===== config.mk =====
export PLATFORM = asap7
export DESIGN_NAME = encap_out_streamer
export DESIGN_NICKNAME = d
export VERILOG_FILES = /design/src/rtl/encap_out_streamer_pkg.sv /design/src/rtl/encap_out_fifo.sv /design/src/rtl/encap_out_streamer.sv
export SDC_FILE = /design/constraint.sdc
export NUM_CORES = 1
export LEC_CHECK = 0
export ABC_AREA = 0
export BUFFER_PORTS_ARGS = -buffer_cell BUFx2_ASAP7_75t_R
export CORE_MARGIN = 1.5
export CORE_UTILIZATION = 35
export CORNER = BC
export CTS_CLUSTER_SIZE = 30
export DETAILED_ROUTE_END_ITERATION = 10
export GPL_ROUTABILITY_DRIVEN = 0
export PLACE_DENSITY = 0.59
export REMOVE_ABC_BUFFERS = 1
export SYNTH_ARGS = -nofsm -noshare
export SYNTH_HDL_FRONTEND = slang
export SYNTH_SLANG_ARGS = --single-unit
export TNS_END_PERCENT = 20

===== constraint.sdc =====
# times in ps, capacitances in fF
create_clock -name clk -period 210 [get_ports clk]
set_input_delay 31.5 -clock clk [delete_from_list [all_inputs] [get_ports clk]]
set_output_delay 31.5 -clock clk [all_outputs]
set_load 1 [all_outputs]

===== src/rtl/encap_out_streamer_pkg.sv =====
// ============================================================================
// Module   : encap_out_streamer_pkg
// Brief    : Shared definitions for the encapsulation output streamer:
//            segment tags, FSM state encodings, C0 size derivation, CLOG2.
// Revision : 1.0 - initial release
// ============================================================================
`default_nettype none

`ifndef CLOG2
`define CLOG2(x) $clog2(x)
`endif

package encap_out_streamer_pkg;

  // Segment tags carried alongside each streamed word
  localparam logic [1:0] SEG_C0  = 2'd0;
  localparam logic [1:0] SEG_C1  = 2'd1;
  localparam logic [1:0] SEG_K   = 2'd2;
  localparam logic [1:0] SEG_CHK = 2'd3;

  localparam int DATA_W   = 32;
  localparam int ENTRY_W  = DATA_W + 3;  // {last, seg[1:0], data}
  localparam int C1_WORDS = 8;
  localparam int K_WORDS  = 8;

  typedef enum logic [2:0] {
    ST_IDLE  = 3'd0,
    ST_RD_C0 = 3'd1,
    ST_RD_C1 = 3'd2,
    ST_RD_K  = 3'd3,
    ST_CHK   = 3'd4,
    ST_DRAIN = 3'd5
  } state_t;

  // GF(2^m) degree for a McEliece parameter set
  function automatic int mce_m(input int ps);
    return (ps == 1) ? 12 : 13;
  endfunction

  // Error weight for a McEliece parameter set
  function automatic int mce_t(input int ps);
    case (ps)
      1:       return 64;
      2:       return 96;
      3:       return 128;
      4:       return 119;
      default: return 128;
    endcase
  endfunction

  // Number of 32-bit words holding the m*t-bit syndrome C0
  function automatic int c0_words(input int ps);
    return (mce_m(ps) * mce_t(ps) + 31) / 32;
  endfunction

endpackage

`default_nettype wire


===== src/rtl/encap_out_fifo.sv =====
// ============================================================================
// Module   : encap_out_fifo
// Brief    : 2-entry valid/ready FIFO; head entry is driven straight from
//            storage registers so there is no ready->valid combinational path.
// Revision : 1.0 - initial release
// ============================================================================
`default_nettype none

module encap_out_fifo #(
  parameter int WIDTH = 35
) (
  input  logic             clk,
  input  logic             rst_n,
  input  logic             i_push,
  input  logic [WIDTH-1:0] i_push_data,
  input  logic             i_ready,
  output logic [WIDTH-1:0] o_head,
  output logic             o_valid,
  output logic             o_pop,
  output logic [1:0]       o_count
);

  logic [WIDTH-1:0] r_mem [2];
  logic             r_wr_ptr;
  logic             r_rd_ptr;
  logic [1:0]       r_count;

  assign o_valid = (r_count != 2'd0);
  assign o_pop   = o_valid & i_ready;
  assign o_head  = r_mem[r_rd_ptr];
  assign o_count = r_count;

  // Storage, pointers and occupancy; simultaneous push/pop keeps occupancy
  always_ff @(posedge clk or negedge rst_n) begin
    if (!rst_n) begin
      r_mem[0] <= '0;
      r_mem[1] <= '0;
      r_wr_ptr <= 1'b0;
      r_rd_ptr <= 1'b0;
      r_count  <= 2'd0;
    end else begin
      if (i_push) begin
        r_mem[r_wr_ptr] <= i_push_data;
        r_wr_ptr        <= ~r_wr_ptr;
      end
      if (o_pop) begin
        r_rd_ptr <= ~r_rd_ptr;
      end
      r_count <= r_count + {1'b0, i_push} - {1'b0, o_pop};
    end
  end

endmodule

`default_nettype wire


===== src/rtl/encap_out_streamer.sv =====
// ============================================================================
// Module   : encap_out_streamer
// Brief    : On a rising encap_done, reads C0, C1 and K from the core's
//            synchronous read ports and streams them as valid/ready words.
//            Optional macro OUT_CHECKSUM_EN appends an XOR checksum word.
// Revision : 1.0 - initial release
// ============================================================================
`default_nettype none

`ifndef CLOG2
`define CLOG2(x) $clog2(x)
`endif

module encap_out_streamer
  import encap_out_streamer_pkg::*;
#(
  parameter int PARAMETER_SET = 1
) (
  input  logic                                           clk,
  input  logic                                           rst_n,
  input  logic                                           encap_done,
  output logic                                           rd_C0,
  output logic [`CLOG2(c0_words(PARAMETER_SET))-1:0]     C0_addr,
  input  logic [31:0]                                    C0_out,
  output logic                                           rd_C1,
  output logic [2:0]                                     C1_addr,
  input  logic [31:0]                                    C1_out,
  output logic                                           rd_K,
  output logic [2:0]                                     K_addr,
  input  logic [31:0]                                    K_out,
  output logic [31:0]                                    dout,
  output logic                                           dout_valid,
  input  logic                                           dout_ready,
  output logic [1:0]                                     dout_seg,
  output logic                                           dout_last,
  output logic                                           busy,
  output logic                                           done
);

  localparam int C0_WORDS = c0_words(PARAMETER_SET);
  localparam int C0_AW    = `CLOG2(C0_WORDS);
  localparam int ADDR_W   = (C0_AW > 3) ? C0_AW : 3;

  localparam logic [ADDR_W-1:0] c_C0_LAST = ADDR_W'(C0_WORDS - 1);
  localparam logic [ADDR_W-1:0] c_C1_LAST = ADDR_W'(C1_WORDS - 1);
  localparam logic [ADDR_W-1:0] c_K_LAST  = ADDR_W'(K_WORDS - 1);

  state_t              r_state;
  state_t              w_state_next;
  logic [ADDR_W-1:0]   r_addr;
  logic [ADDR_W-1:0]   w_addr_next;
  logic                r_enc_prev;
  logic                w_rise;
  logic                w_issue;
  logic [1:0]          w_issue_seg;
  logic                w_issue_last;
  logic                w_chk_push;
  logic                w_done_set;
  logic                r_rd_valid;
  logic [1:0]          r_rd_seg;
  logic                r_rd_last;
  logic                r_done;
  logic [31:0]         w_rd_data;
  logic                w_push;
  logic [ENTRY_W-1:0]  w_push_data;
  logic [ENTRY_W-1:0]  w_head;
  logic                w_valid;
  logic                w_pop;
  logic [1:0]          w_count;
  logic [2:0]          w_used;
  logic                w_room;

  assign w_rise = encap_done & ~r_enc_prev;

  // Credit: buffered words plus the read on the bus, less the word leaving now
  assign w_used = {1'b0, w_count} + {2'b00, r_rd_valid};
  assign w_room = (w_used - {2'b00, w_pop}) < 3'd2;

  // State register
  always_ff @(posedge clk or negedge rst_n) begin
    if (!rst_n) begin
      r_state <= ST_IDLE;
    end else begin
      r_state <= w_state_next;
    end
  end

  // Next state, read issue and address sequencing
  always_comb begin
    w_state_next = r_state;
    w_addr_next  = r_addr;
    w_issue      = 1'b0;
    w_issue_seg  = SEG_C0;
    w_issue_last = 1'b0;
    w_chk_push   = 1'b0;
    w_done_set   = 1'b0;
    case (r_state)
      ST_IDLE: begin
        if (w_rise) begin
          w_state_next = ST_RD_C0;
          w_addr_next  = '0;
        end
      end
      ST_RD_C0: begin
        w_issue_seg = SEG_C0;
        if (w_room) begin
          w_issue = 1'b1;
          if (r_addr == c_C0_LAST) begin
            w_state_next = ST_RD_C1;
            w_addr_next  = '0;
          end else begin
            w_addr_next = r_addr + ADDR_W'(1);
          end
        end
      end
      ST_RD_C1: begin
        w_issue_seg = SEG_C1;
        if (w_room) begin
          w_issue = 1'b1;
          if (r_addr == c_C1_LAST) begin
            w_state_next = ST_RD_K;
            w_addr_next  = '0;
          end else begin
            w_addr_next = r_addr + ADDR_W'(1);
          end
        end
      end
      ST_RD_K: begin
        w_issue_seg = SEG_K;
        if (w_room) begin
          w_issue = 1'b1;
          if (r_addr == c_K_LAST) begin
`ifdef OUT_CHECKSUM_EN
            w_state_next = ST_CHK;
`else
            w_issue_last = 1'b1;
            w_state_next = ST_DRAIN;
`endif
            w_addr_next  = '0;
          end else begin
            w_addr_next = r_addr + ADDR_W'(1);
          end
        end
      end
`ifdef OUT_CHECKSUM_EN
      // Checksum is final only once every data word has been accepted
      ST_CHK: begin
        if ((w_count == 2'd0) && !r_rd_valid) begin
          w_chk_push   = 1'b1;
          w_state_next = ST_DRAIN;
        end
      end
`endif
      ST_DRAIN: begin
        if (w_pop && w_head[ENTRY_W-1]) begin
          w_done_set   = 1'b1;
          w_state_next = ST_IDLE;
        end
      end
      default: begin
        w_state_next = ST_IDLE;
      end
    endcase
  end

  // Address counter, start edge detector, read tag pipeline and done pulse
  always_ff @(posedge clk or negedge rst_n) begin
    if (!rst_n) begin
      r_addr     <= '0;
      r_enc_prev <= 1'b0;
      r_rd_valid <= 1'b0;
      r_rd_seg   <= SEG_C0;
      r_rd_last  <= 1'b0;
      r_done     <= 1'b0;
    end else begin
      r_addr     <= w_addr_next;
      r_enc_prev <= encap_done;
      r_rd_valid <= w_issue;
      r_rd_seg   <= w_issue_seg;
      r_rd_last  <= w_issue_last;
      r_done     <= w_done_set;
    end
  end

  // Select the read port matching the tag of the read issued last cycle
  always_comb begin
    w_rd_data = K_out;
    case (r_rd_seg)
      SEG_C0:  w_rd_data = C0_out;
      SEG_C1:  w_rd_data = C1_out;
      default: w_rd_data = K_out;
    endcase
  end

`ifdef OUT_CHECKSUM_EN
  logic [31:0] r_acc;

  // XOR of every word accepted by the sink, cleared at transfer start
  always_ff @(posedge clk or negedge rst_n) begin
    if (!rst_n) begin
      r_acc <= '0;
    end else if ((r_state == ST_IDLE) && w_rise) begin
      r_acc <= '0;
    end else if (w_pop) begin
      r_acc <= r_acc ^ w_head[31:0];
    end
  end

  assign w_push      = r_rd_valid | w_chk_push;
  assign w_push_data = w_chk_push ? {1'b1, SEG_CHK, r_acc}
                                  : {r_rd_last, r_rd_seg, w_rd_data};
`else
  assign w_push      = r_rd_valid;
  assign w_push_data = {r_rd_last, r_rd_seg, w_rd_data};
`endif

  encap_out_fifo #(
    .WIDTH (ENTRY_W)
  ) u_fifo (
    .clk         (clk),
    .rst_n       (rst_n),
    .i_push      (w_push),
    .i_push_data (w_push_data),
    .i_ready     (dout_ready),
    .o_head      (w_head),
    .o_valid     (w_valid),
    .o_pop       (w_pop),
    .o_count     (w_count)
  );

  assign rd_C0   = w_issue && (r_state == ST_RD_C0);
  assign rd_C1   = w_issue && (r_state == ST_RD_C1);
  assign rd_K    = w_issue && (r_state == ST_RD_K);
  assign C0_addr = (r_state == ST_RD_C0) ? r_addr[C0_AW-1:0] : '0;
  assign C1_addr = (r_state == ST_RD_C1) ? r_addr[2:0] : 3'd0;
  assign K_addr  = (r_state == ST_RD_K)  ? r_addr[2:0] : 3'd0;

  assign dout       = w_head[31:0];
  assign dout_seg   = w_head[33:32];
  assign dout_last  = w_head[ENTRY_W-1];
  assign dout_valid = w_valid;
  assign busy       = (r_state != ST_IDLE);
  assign done       = r_done;

endmodule

`default_nettype wire


==> key figures, run 1 <==
Outcome
  • Run status: finished, violations left
  • Failing checks: setup timing

Floorplan
  • Chip width: ~18 um
  • Die ar.: ~320 um^2
  • Cell Rows: 55
  • Initial core utilization: 0.354
  • I/O pin cnt: ~150
  • Core box area: ~220 um^2
  • Die height: about 18 um

Placed design
  • Number of buffers added on ports: 151
  • Post-DP Area: about 96 um^2
  • Post-place setup slack: about 25 ps
  • Placed cell count: between 900 and 1000
  • Hpwl dp: approximately 1.3 mm

Flow run
  • Number of max-cap violations: 0

STA
  • Worst-margin pin slew: approximately 90 ps
  • Setup tns final: -81.1 ps
  • Tmin final: between 200 and 250 ps
  • Rel. slew slack: 0.720
  • Clk_skew: approximately 4.1 ps
  • Worst Hold Slack: roughly 1.9 ps
  • RSZ-0062 raised after global routing: yes
  • FMAX: between 4000 and 5000 MHz
  • Fin. max-slew vios: 0
  • Final period util: 1.03
  • Fin. Hold Viols: 0
  • Final worst slack: -6.41 ps
  • Setup violators final: 27

Clocking
  • CTS buffer count: 9
  • H-tree levels: 3
  • CTS clk-pin slew, worst paths: 22 ps
  • Clk Tree Root Cell: BUFx4
  • Clock tree from TritonCTS: done
  • Worst skew pair latency: approximately 49 ps
  • Clk sinks: 88
  • Clock Path Buffers: 2

Critical path
  • FF-to-FF Start: r_rd_seg[1]$_DFF_PN0_
  • Crit path DAT: around 180 ps
  • R2R Path End: u_fifo.r_mem[49]$_DFFE_PN0P_
  • Critical setup path kind: reg2out
  • R2r worst-path depth: 5
  • Worst Path Required: about 180 ps
  • R2R setup slack: 22 ps
  • Startpoint types: flop
  • CP Max Fanout: 7
  • Setup crit end kind: primary output

Detailed routing
  • WL/cell: between 1.5 and 2 um
  • Initial DRC Count: between 150 and 200
  • 1st-pass router iterations: 4
  • Routed Antenna Nets: 0
  • Routed WL: around 1.8 mm
  • DRC violations left: 0
  • Overall via count from detail_route: around 6100
  • Vias/cell: 6.17

Global routing
  • Global-route wire length before repair: 2.78 mm
  • Vias in the first global route: 5485
  • Total track usage: 0.0660
  • Pin count of the biggest net entering global routing: between 40 and 50
  • Total gr overflow: 0

Pwr
  • Clk network pwr share: 0.116
  • P_leak: approximately 52 nW
  • Power per cell area: around 37000 mW/mm^2
  • Sequential power share: 0.337
  • Net Sw Frac: 0.369
  • Pwr Total: roughly 3.7 mW
  • Switching pwr: ~1.4 mW
  • Comb power frac: 0.547
  • Worst IR Drop VDD: between 0.009 and 0.01 V
  • P_int: between 2 and 2.5 mW

Synthesis
  • Syn avg cell area: about 0.13 um^2
  • Post-Syn Instances: 625
  • #FFs+latches synth: a little under 90
  • Netlist cell types: 29
  • Sequential area share after synthesis: 0.424
  • Synth warnings: 1
  • Synth Cell Area: approximately 79 um^2

Worst hold path
  • Min-Delay Path Class: in2async

Finish
  • Final nets: ~970
  • Final instance area: just over 100 um^2
  • Share of cells above drive strength 1: 0.430
  • ANT cells: 0
  • Synth-to-layout area growth: 28.8%
  • Non-filler cells, final: slightly below 1000
  • Fin util: 0.456
## cell usage after synthesis, drive strengths merged
library cell    n  area (um^2)
AOI211          2        0.350
AO21           39         3.41
OR4             2        0.204
AOI21           4        0.467
AO32            3        0.350
OAI21           1        0.117
INV           114         4.99
XOR2            2        0.335
OR3             4        0.350
AND2           11         1.02
XNOR2           4        0.656
AND5            1        0.117
AND4            2        0.204
AND3           14         1.34
NOR3            1        0.160
NAND2         109         9.59
OA21          109         11.1
BUF            42         3.28
DFFASRHQN      88         33.4
NOR2           39         3.41
OA211          33         3.85
TIEHI           1       0.0437
## layout make-up
cell class              count  area (um^2)
inverters                 114         5.00
clock buffers              11         1.39
fillers                  1222          121
tie cells                  88         3.85
multi-input cells         380         37.8
repair buffers            188         15.8
flip-flops and latches     88         33.4
well taps                 110         3.21
clock inverters             5        0.948
## how the worst max path moves through the flow
stage                     cells after the start  slack, ps                         from                endpoint
final                                         6         -6  u_fifo.r_rd_ptr$_DFFE_PN0P_                dout[20]
after global routing                          6        -14  u_fifo.r_rd_ptr$_DFFE_PN0P_                dout[25]
after CTS                                     6         -6  u_fifo.r_rd_ptr$_DFFE_PN0P_                dout[25]
after detailed placement                      5         25       r_state[1]$_DFFE_PN0P_  r_state[2]$_DFFE_PN0P_
after global placement                        5         26       r_state[1]$_DFFE_PN0P_   r_addr[1]$_DFFE_PN0P_
after floorplan                               5        -97  u_fifo.r_rd_ptr$_DFFE_PN0P_  r_state[0]$_DFFE_PN0P_
## power by group through the flow
stage	clock network, mW	registers, mW	logic [mW]
after floorplan	0	1.34	1.37
final	0.431	1.25	2.03
after detailed placement	0	1.26	1.88
after CTS	0.439	1.25	2.07
after global placement	0	1.26	1.88
after global routing	0.458	1.27	2.14
## critical path, stage by stage (launching register included)
cell and delay [ps]:
DFFASRHQNx1 45, BUFx6f 18, BUFx6f 14, BUFx16f 16, NAND2x2 8, OA21x2 17
BUFx3 13
## metal layers
layer,global-route usage,wire (um),vias to the layer above
M1,-,-,2379
M2,0.162,761,3272
M3,0.117,763,346
M4,0.0246,191,74
M5,0.0217,75,0
M6,0,0,0
M7,0,0,-
## registers in the layout, summed over array words and instances (netlist names)
signal and count:
done 1, r_addr 5, r_enc_prev 1, r_rd_last 1
r_rd_seg 2, r_rd_valid 1, r_state 3, u_fifo.o_count 2
u_fifo.r_mem 70, u_fifo.r_rd_ptr 1, u_fifo.r_wr_ptr 1
## cell usage in the layout (no fill, tap or decap), types with 2 or more instances in the layout
| cell | synthesis | routed |
|---|---|---|
| XNOR2x2 | 3 | 3 |
| BUFx4 | 0 | 9 |
| AO21x1 | 39 | 39 |
| BUFx2 | 35 | 144 |
| OR3x1 | 4 | 3 |
| NAND2x2 | 1 | 10 |
| BUFx6f | 2 | 12 |
| AO32x1 | 3 | 3 |
| DFFASRHQNx1 | 88 | 88 |
| AND3x4 | 1 | 2 |
| OA21x2 | 109 | 109 |
| AND3x1 | 13 | 12 |
| OA211x2 | 33 | 33 |
| OR4x1 | 2 | 2 |
| TIEHIx1 | 1 | 88 |
| BUFx8 | 0 | 2 |
| AND4x1 | 2 | 2 |
| AOI211x1 | 2 | 2 |
| INVx1 | 114 | 113 |
| BUFx3 | 5 | 28 |
| AND2x4 | 1 | 2 |
| INVx4 | 0 | 2 |
| AND2x2 | 10 | 9 |
| NAND2x1 | 108 | 99 |
| AOI21x1 | 4 | 4 |
| BUFx12 | 0 | 2 |
| NOR2x1 | 39 | 38 |
## cell families (layout without fill, tap and decap cells)
| family | Yosys count | in the layout | synth area share |
|---|---|---|---|
| buffers and inverters | 156 | 318 | 0.105 |
| DFF | 88 | 88 | 0.424 |
| other | 1 | 88 | 0.000556 |
| AOI/OAI and AO/OA | 191 | 191 | 0.250 |
| and+or+nand+nor | 183 | 183 | 0.208 |
| xor gates and xnor gates | 6 | 6 | 0.0126 |
## repair_timing
item | CTS | global route
gates cloned | 4 | 0
setup buffers | 11 | 0
hold buffers | 3 | 0
endpoints found under the hold margin | 23 | 0
resized for setup | 18 | 8
pin swaps | 4 | 2
setup endpoints to repair | 47 | 47
Power figures use the tool's default switching activity.
==> run 2: changes to the inputs <==
--- a/config.mk
+++ b/config.mk
@@ -17,5 +17,7 @@
 export REMOVE_ABC_BUFFERS = 1
 export SYNTH_ARGS = -nofsm -noshare
 export SYNTH_HDL_FRONTEND = slang
+export SYNTH_HIERARCHICAL = 1
+export SYNTH_MINIMUM_KEEP_SIZE = 0
 export SYNTH_SLANG_ARGS = --single-unit
 export TNS_END_PERCENT = 20
==> key figures, run 2 <==
Outcome
  • Run status: finished, violations left
  • Failing checks: setup timing

Critical path
  • Sequence of cells on the critical path: NAND2x1, AND2x2, INVx2, OA21x2, AOI21x1, AND2x4, AND4x1, BUFx3
  • Critical path's slowest cell: DFFASRHQNx1
  • Startpoint types: flop
  • CP Max Fanout: 5
  • Crit path DAT: around 210 ps
  • Setup crit end kind: primary output
  • Crit-path max cell delay: between 40 and 50 ps
  • Worst Path Required: ~180 ps
  • Critical setup path kind: reg2out

Global routing
  • Total track usage: 0.0736
  • Global-route wire length before repair: 3.07 mm
  • Pin count of the biggest net entering global routing: 46
  • Vias in the first global route: approximately 5800
  • Total gr overflow: 0

Synthesis
  • Yosys top cell area share: 0.419
  • Synth top cells by count: 102 x AO21x1, 88 x DFFASRHQNx1, 78 x AND2x2
  • Sequential area share after synthesis: 0.419
  • Synth top area cells: DFFASRHQNx1 42%, AO21x1 11%, AND2x2 8.6%
  • Post-Syn Instances: ~600
  • Most frequent cell after synthesis: AO21x1
  • Largest area contributor in the netlist: DFFASRHQNx1
  • #FFs+latches synth: 88
  • Synth Cell Area: approximately 80 um^2
  • Syn avg cell area: 0.131 um^2
  • Main flop type after synthesis: DFFASRHQNx1
  • Netlist cell types: 32
  • Synth warnings: 33
  • Synth async-reset ratio: 1.00

Floorplan
  • Core box area: approximately 220 um^2
  • Die height: around 18 um
  • Cell Rows: 55
  • I/O pin cnt: between 150 and 200
  • Initial core utilization: 0.357
  • Die ar.: approximately 330 um^2
  • Chip width: between 15 and 20 um

Detailed routing
  • DRC violations left: 0
  • 1st-pass router iterations: 2
  • WL/cell: approximately 2 um
  • Overall via count from detail_route: 6236
  • Vias/cell: 6.40
  • Routed Antenna Nets: 0
  • Routed WL: between 1.5 and 2 mm
  • Initial DRC Count: ~170

Pwr
  • Clk network pwr share: 0.088
  • Pwr Total: 4.54 mW
  • Net Sw Frac: 0.389
  • Worst IR Drop VDD: 0.0104 V
  • Switching pwr: between 1.5 and 2 mW
  • P_int: ~2.8 mW
  • P_leak: 55.0 nW
  • Power per cell area: 44600 mW/mm^2
  • Sequential power share: 0.258
  • Comb power frac: 0.653

Placed design
  • Hpwl dp: 1.34 mm
  • Number of buffers added on ports: between 150 and 200

Finish
  • Fin util: 0.457
  • Final nets: around 960
  • Synth-to-layout area growth: 28.0%
  • Max FFs per register: 70
  • # fillers: approximately 1300
  • Most frequent cells in the layout: 135 x BUFx2, 101 x AO21x1, 88 x DFFASRHQNx1, 88 x TIEHIx1, 77 x AND2x2
  • Commonest non-fill, non-tap cell in the layout: BUFx2
  • Biggest regs: u_fifo/r_mem: 70 flops, r_addr: 5 flops, r_state: 3 flops
  • ANT cells: 0
  • Reg with most FFs: u_fifo/r_mem
  • Share of cells above drive strength 1: 0.471

Flow run
  • Number of max-cap violations: 0

STA
  • Worst-margin pin slew: 79.7 ps
  • Final period util: 1.17
  • RSZ-0062 raised after global routing: yes
  • Tmin final: approximately 250 ps
  • Setup violators final: 38
  • Fin. Hold Viols: 0
  • Rel. slew slack: 0.751
  • Clk_skew: between 3 and 4 ps
  • Final worst slack: -36.2 ps
  • Setup tns final: -276 ps
  • Fin. max-slew vios: 0
  • FMAX: ~4000 MHz

Clocking
  • Worst skew pair latency: ~48 ps
  • H-tree levels: 3
  • CTS buffer count: 9
  • Clock Path Buffers: 2
  • Clk sinks: 88
  • CTS clk-pin slew, worst paths: between 15 and 20 ps
  • Clock tree from TritonCTS: done
  • Clk Tree Root Cell: BUFx4

Worst hold path
  • Min-Delay Path Class: in2reg
-- run 2: path summary, 6_finish.rpt --
kind	startpoint	endpoint	slack, ps	depth (start not counted)
max	u_fifo/o_count[1]$_DFF_PN0_	rd_C0	-36	8
min	encap_done	r_enc_prev$_DFF_PN0_	5	3
max reg2reg	u_fifo/r_rd_ptr$_DFFE_PN0P_	r_state[1]$_DFFE_PN0P_	-11	9
min reg2reg	u_fifo/r_mem[16]$_DFFE_PN0P_	u_fifo/r_mem[16]$_DFFE_PN0P_	48	2
max in group asynchronous	rst_n	u_fifo/r_mem[43]$_DFFE_PN0P_	169	3
min in group asynchronous	rst_n	u_fifo/o_count[0]$_DFF_PN0_	9	3
-- run 2: layout make-up --
| cell class | count | area (um^2) | share of cell area |
|---|---|---|---|
| repair buffers | 200 | 16.9 | 0.166 |
| flip-flops and latches | 88 | 33.4 | 0.328 |
| well taps | 110 | 3.21 | 0.0315 |
| clock inverters | 2 | 0.146 | 0.00143 |
| inverters | 56 | 2.62 | 0.0258 |
| tie cells | 88 | 3.85 | 0.0378 |
| clock buffers | 13 | 1.57 | 0.0155 |
| multi-input cells | 418 | 40.1 | 0.394 |
-- run 2: worst max-delay path: cells and delay by family, from the launching register on --
| family | cells | cell delay, ps |
|---|---|---|
| and+or+nand+nor | 4 | 70 |
| buffers and inverters | 2 | 20 |
| DFF | 1 | 46 |
| AOI/OAI and AO/OA | 2 | 29 |
-- run 2: metrics by stage --
stage,worst slack (ps),instances,area [um^2],hold WS (ps)
after global routing,-45.5,975,102,2.58
after CTS,-39.5,973,101,3.53
final,-36.2,975,102,5.23
after floorplan,-147,650,78.8,14.6
after detailed placement,0.295,940,96.0,33.9
after global placement,3.47,940,96.0,34.0
-- run 2: power by group through the flow --
stage / Sequential, mW / Clock (mW) / Combinational [mW]
final: 1.17 / 0.401 / 2.97
after global routing: 1.18 / 0.424 / 3.12
after CTS: 1.16 / 0.406 / 2.94
after detailed placement: 1.18 / 0 / 2.71
after global placement: 1.18 / 0 / 2.70
after floorplan: 1.30 / 0 / 1.87
-- run 2: kinds of logic (layout without fill, tap and decap cells) --
logic type	Yosys count	count (layout)	share of synthesized area
AND/OR/NAND/NOR	221	221	0.247
AO/OA/AOI/OAI	194	194	0.237
buffers and inverters	100	271	0.0887
flip-flops	88	88	0.419
XOR/XNOR	3	3	0.00623
other	2	88	0.00110
-- run 2: routing by layer --
layer  track usage  routed length (um)
M6               0                   0
M3           0.139                 891
M4          0.0227                 183
M7               0                   0
M5          0.0229                  79
M2           0.176                 841
-- run 2: timing repair --
item / CTS / global route
hold endpoints to repair: 10 / 0
cloned: 3 / 1
hold buffers: 4 / 0
setup buffers: 11 / 1
resized for setup: 45 / 20
pin swaps: 12 / 12
setup endpoints to repair: 54 / 56
==> run 3: changes to the inputs <==
--- a/config.mk
+++ b/config.mk
@@ -10,6 +10,7 @@
 export CORE_MARGIN = 1.5
 export CORE_UTILIZATION = 35
 export CORNER = BC
+export CTS_BUF_LIST = BUFx16f_ASAP7_75t_R
 export CTS_CLUSTER_SIZE = 30
 export DETAILED_ROUTE_END_ITERATION = 10
 export GPL_ROUTABILITY_DRIVEN = 0
==> key figures, run 3 (synthesis results as in run 2) <==
Pwr
  • Clk network pwr share: 0.142
  • Pwr Total: around 4.6 mW
  • Sequential power share: 0.253
  • Switching pwr: ~1.8 mW
  • Comb power frac: 0.605
  • P_leak: between 50 and 60 nW
  • Power per cell area: 45900 mW/mm^2
  • Worst IR Drop VDD: just over 0.01 V
  • Net Sw Frac: 0.380
  • P_int: 2.88 mW

Detailed routing
  • WL M2: roughly 800 um
  • Routed Antenna Nets: 0
  • DRC violations left: 0
  • Vias/cell: between 6 and 7
  • M4 WL: between 150 and 200 um
  • WL M3: about 860 um
  • Initial DRC Count: approximately 110
  • Overall via count from detail_route: between 6000 and 7000
  • WL/cell: about 2.0 um
  • 1st-pass router iterations: 4
  • Routed WL: about 1.9 mm

Worst hold path
  • Min-Delay Path Class: in2reg
  • Cell count of the worst hold path: 2
  • Endpoint, Worst Hold: r_enc_prev$_DFF_PN0_
  • Hold Startpoint: encap_done

Clocking
  • Clk Tree Root Cell: BUFx16f
  • CTS clk-pin slew, worst paths: 10 ps
  • Worst skew pair latency: around 37 ps
  • Clock tree from TritonCTS: done
  • Clock Path Buffers: 2
  • H-tree levels: 3
  • Clk sinks: 88
  • CTS buffer count: 9

STA
  • FMAX: about 4300 MHz
  • Clk_skew: 2.77 ps
  • Tmin final: between 200 and 250 ps
  • RSZ-0062 raised after global routing: yes
  • Fin. Hold Viols: 0
  • Final worst slack: -23.6 ps
  • Fin. max-slew vios: 0
  • Rel. slew slack: 0.721
  • Worst-margin pin slew: just under 90 ps
  • Setup violators final: 10
  • Worst Hold Slack: around 5.8 ps
  • Setup tns final: -92.4 ps
  • Final period util: 1.11

Floorplan
  • Cell Rows: between 50 and 60
  • Die height: ~18 um
  • Core box area: 223 um^2
  • I/O pin cnt: ~150
  • Chip width: ~18 um
  • Die ar.: around 330 um^2
  • Initial core utilization: 0.357

Finish
  • Commonest non-fill, non-tap cell in the layout: BUFx2
  • Max FFs per register: 70
  • Most frequent cells in the layout: 151 x BUFx2, 101 x AO21x1, 88 x DFFASRHQNx1, 88 x TIEHIx1, 77 x AND2x2
  • Share of cells above drive strength 1: 0.454
  • ANT cells: 0
  • Final nets: between 900 and 1000
  • Synth-to-layout area growth: 27.2%
  • # fillers: roughly 1300
  • Biggest regs: u_fifo/r_mem: 70 flops, r_addr: 5 flops, r_state: 3 flops
  • Reg with most FFs: u_fifo/r_mem

Critical path
  • R2r worst-path depth: 9
  • R2R Path End: r_state[1]$_DFFE_PN0P_
  • Startpoint types: flop
  • FF-to-FF Start: u_fifo/o_count[1]$_DFF_PN0_
  • Setup crit end kind: primary output
  • CP Max Fanout: 5
  • Setup crit start: u_fifo/o_count[1]$_DFF_PN0_
  • R2R setup slack: -10 ps
  • Worst Path Required: between 150 and 200 ps
  • Crit path DAT: 202 ps
  • Critical setup path kind: reg2out

Global routing
  • Vias in the first global route: between 5000 and 6000
  • Global-route wire length before repair: 3.01 mm
  • Total track usage: 0.0719
  • Pin count of the biggest net entering global routing: 46
  • Total gr overflow: 0

Outcome
  • Run status: finished, violations left
  • Failing checks: setup timing

Flow run
  • Number of max-cap violations: 0

Placed design
  • Hpwl dp: between 1 and 1.5 mm
  • Number of buffers added on ports: around 150
  • Post-place setup slack: 0.295 ps
==> run 3: changes by cell type in the layout (fill, tap and decap cells not counted), sizes merged <==
cell and change:
INV +4, BUF -12
==> run 3: worst max-delay path, stage by stage (launching register included) <==
cell         delay, ps
DFFASRHQNx1         43
NAND2x1             15
AND2x2              18
INVx2                7
OA21x2              17
AOI21x1             12
AND2x4              17
AND4x1              21
BUFx3               13
==> run 3: power by group through the flow <==
stage | clock [mW] | sequential (mW) | combinational (mW)
after floorplan | 0 | 1.30 | 1.87
after global routing | 0.684 | 1.19 | 2.96
after detailed placement | 0 | 1.18 | 2.71
after CTS | 0.665 | 1.17 | 2.78
after global placement | 0 | 1.18 | 2.70
final | 0.660 | 1.17 | 2.81
==> run 3: worst max path at each step <==
stage	endpoint	slack, ps	cells after the start
global route	rd_C0	-30	8
CTS	rd_C0	-26	8
finish	rd_C0	-24	8
floorplan	r_state[1]$_DFFE_PN0P_	-147	6
global placement	r_addr[2]$_DFFE_PN0P_	3	8
detailed placement	r_addr[4]$_DFFE_PN0P_	0.3	8
==> run 3: repair_timing <==
action	in CTS	in global routing
setup buffers	5	5
cloned	1	0
pin swaps	4	11
hold endpoints to repair	10	0
gates resized for setup	14	10
hold buffers	2	0
endpoints found under the setup margin	46	52
==> run 3: layer usage <==
metal | GRT usage | vias up | part of all wire
M6 | 0 | 0 | 0
M7 | 0 | - | 0
M1 | - | 2402 | -
M4 | 0.0238 | 80 | 0.10
M5 | 0.0221 | 2 | 0.041
M3 | 0.136 | 336 | 0.44
M2 | 0.171 | 3350 | 0.41
==> run 3: layout make-up <==
type | instances | area (um^2) | area share
clock buffer | 9 | 2.89 | 0.0285
clock inverter | 6 | 0.365 | 0.00360
tie | 88 | 3.85 | 0.0380
timing repair buffer | 192 | 15.2 | 0.151
multi-input combinational | 418 | 39.7 | 0.392
tap | 110 | 3.21 | 0.0317
sequential | 88 | 33.4 | 0.330
inverter | 56 | 2.61 | 0.0258
==> run 3: metrics by stage <==
| stage | utilization | cells | cell area, um^2 |
|---|---|---|---|
| final | 0.454 | 967 | 101 |
| after global placement | 0.431 | 940 | 96.0 |
| after floorplan | - | 650 | 78.8 |
| after global routing | 0.454 | 967 | 101 |
| after CTS | 0.450 | 963 | 100 |
| after detailed placement | 0.431 | 940 | 96.0 |
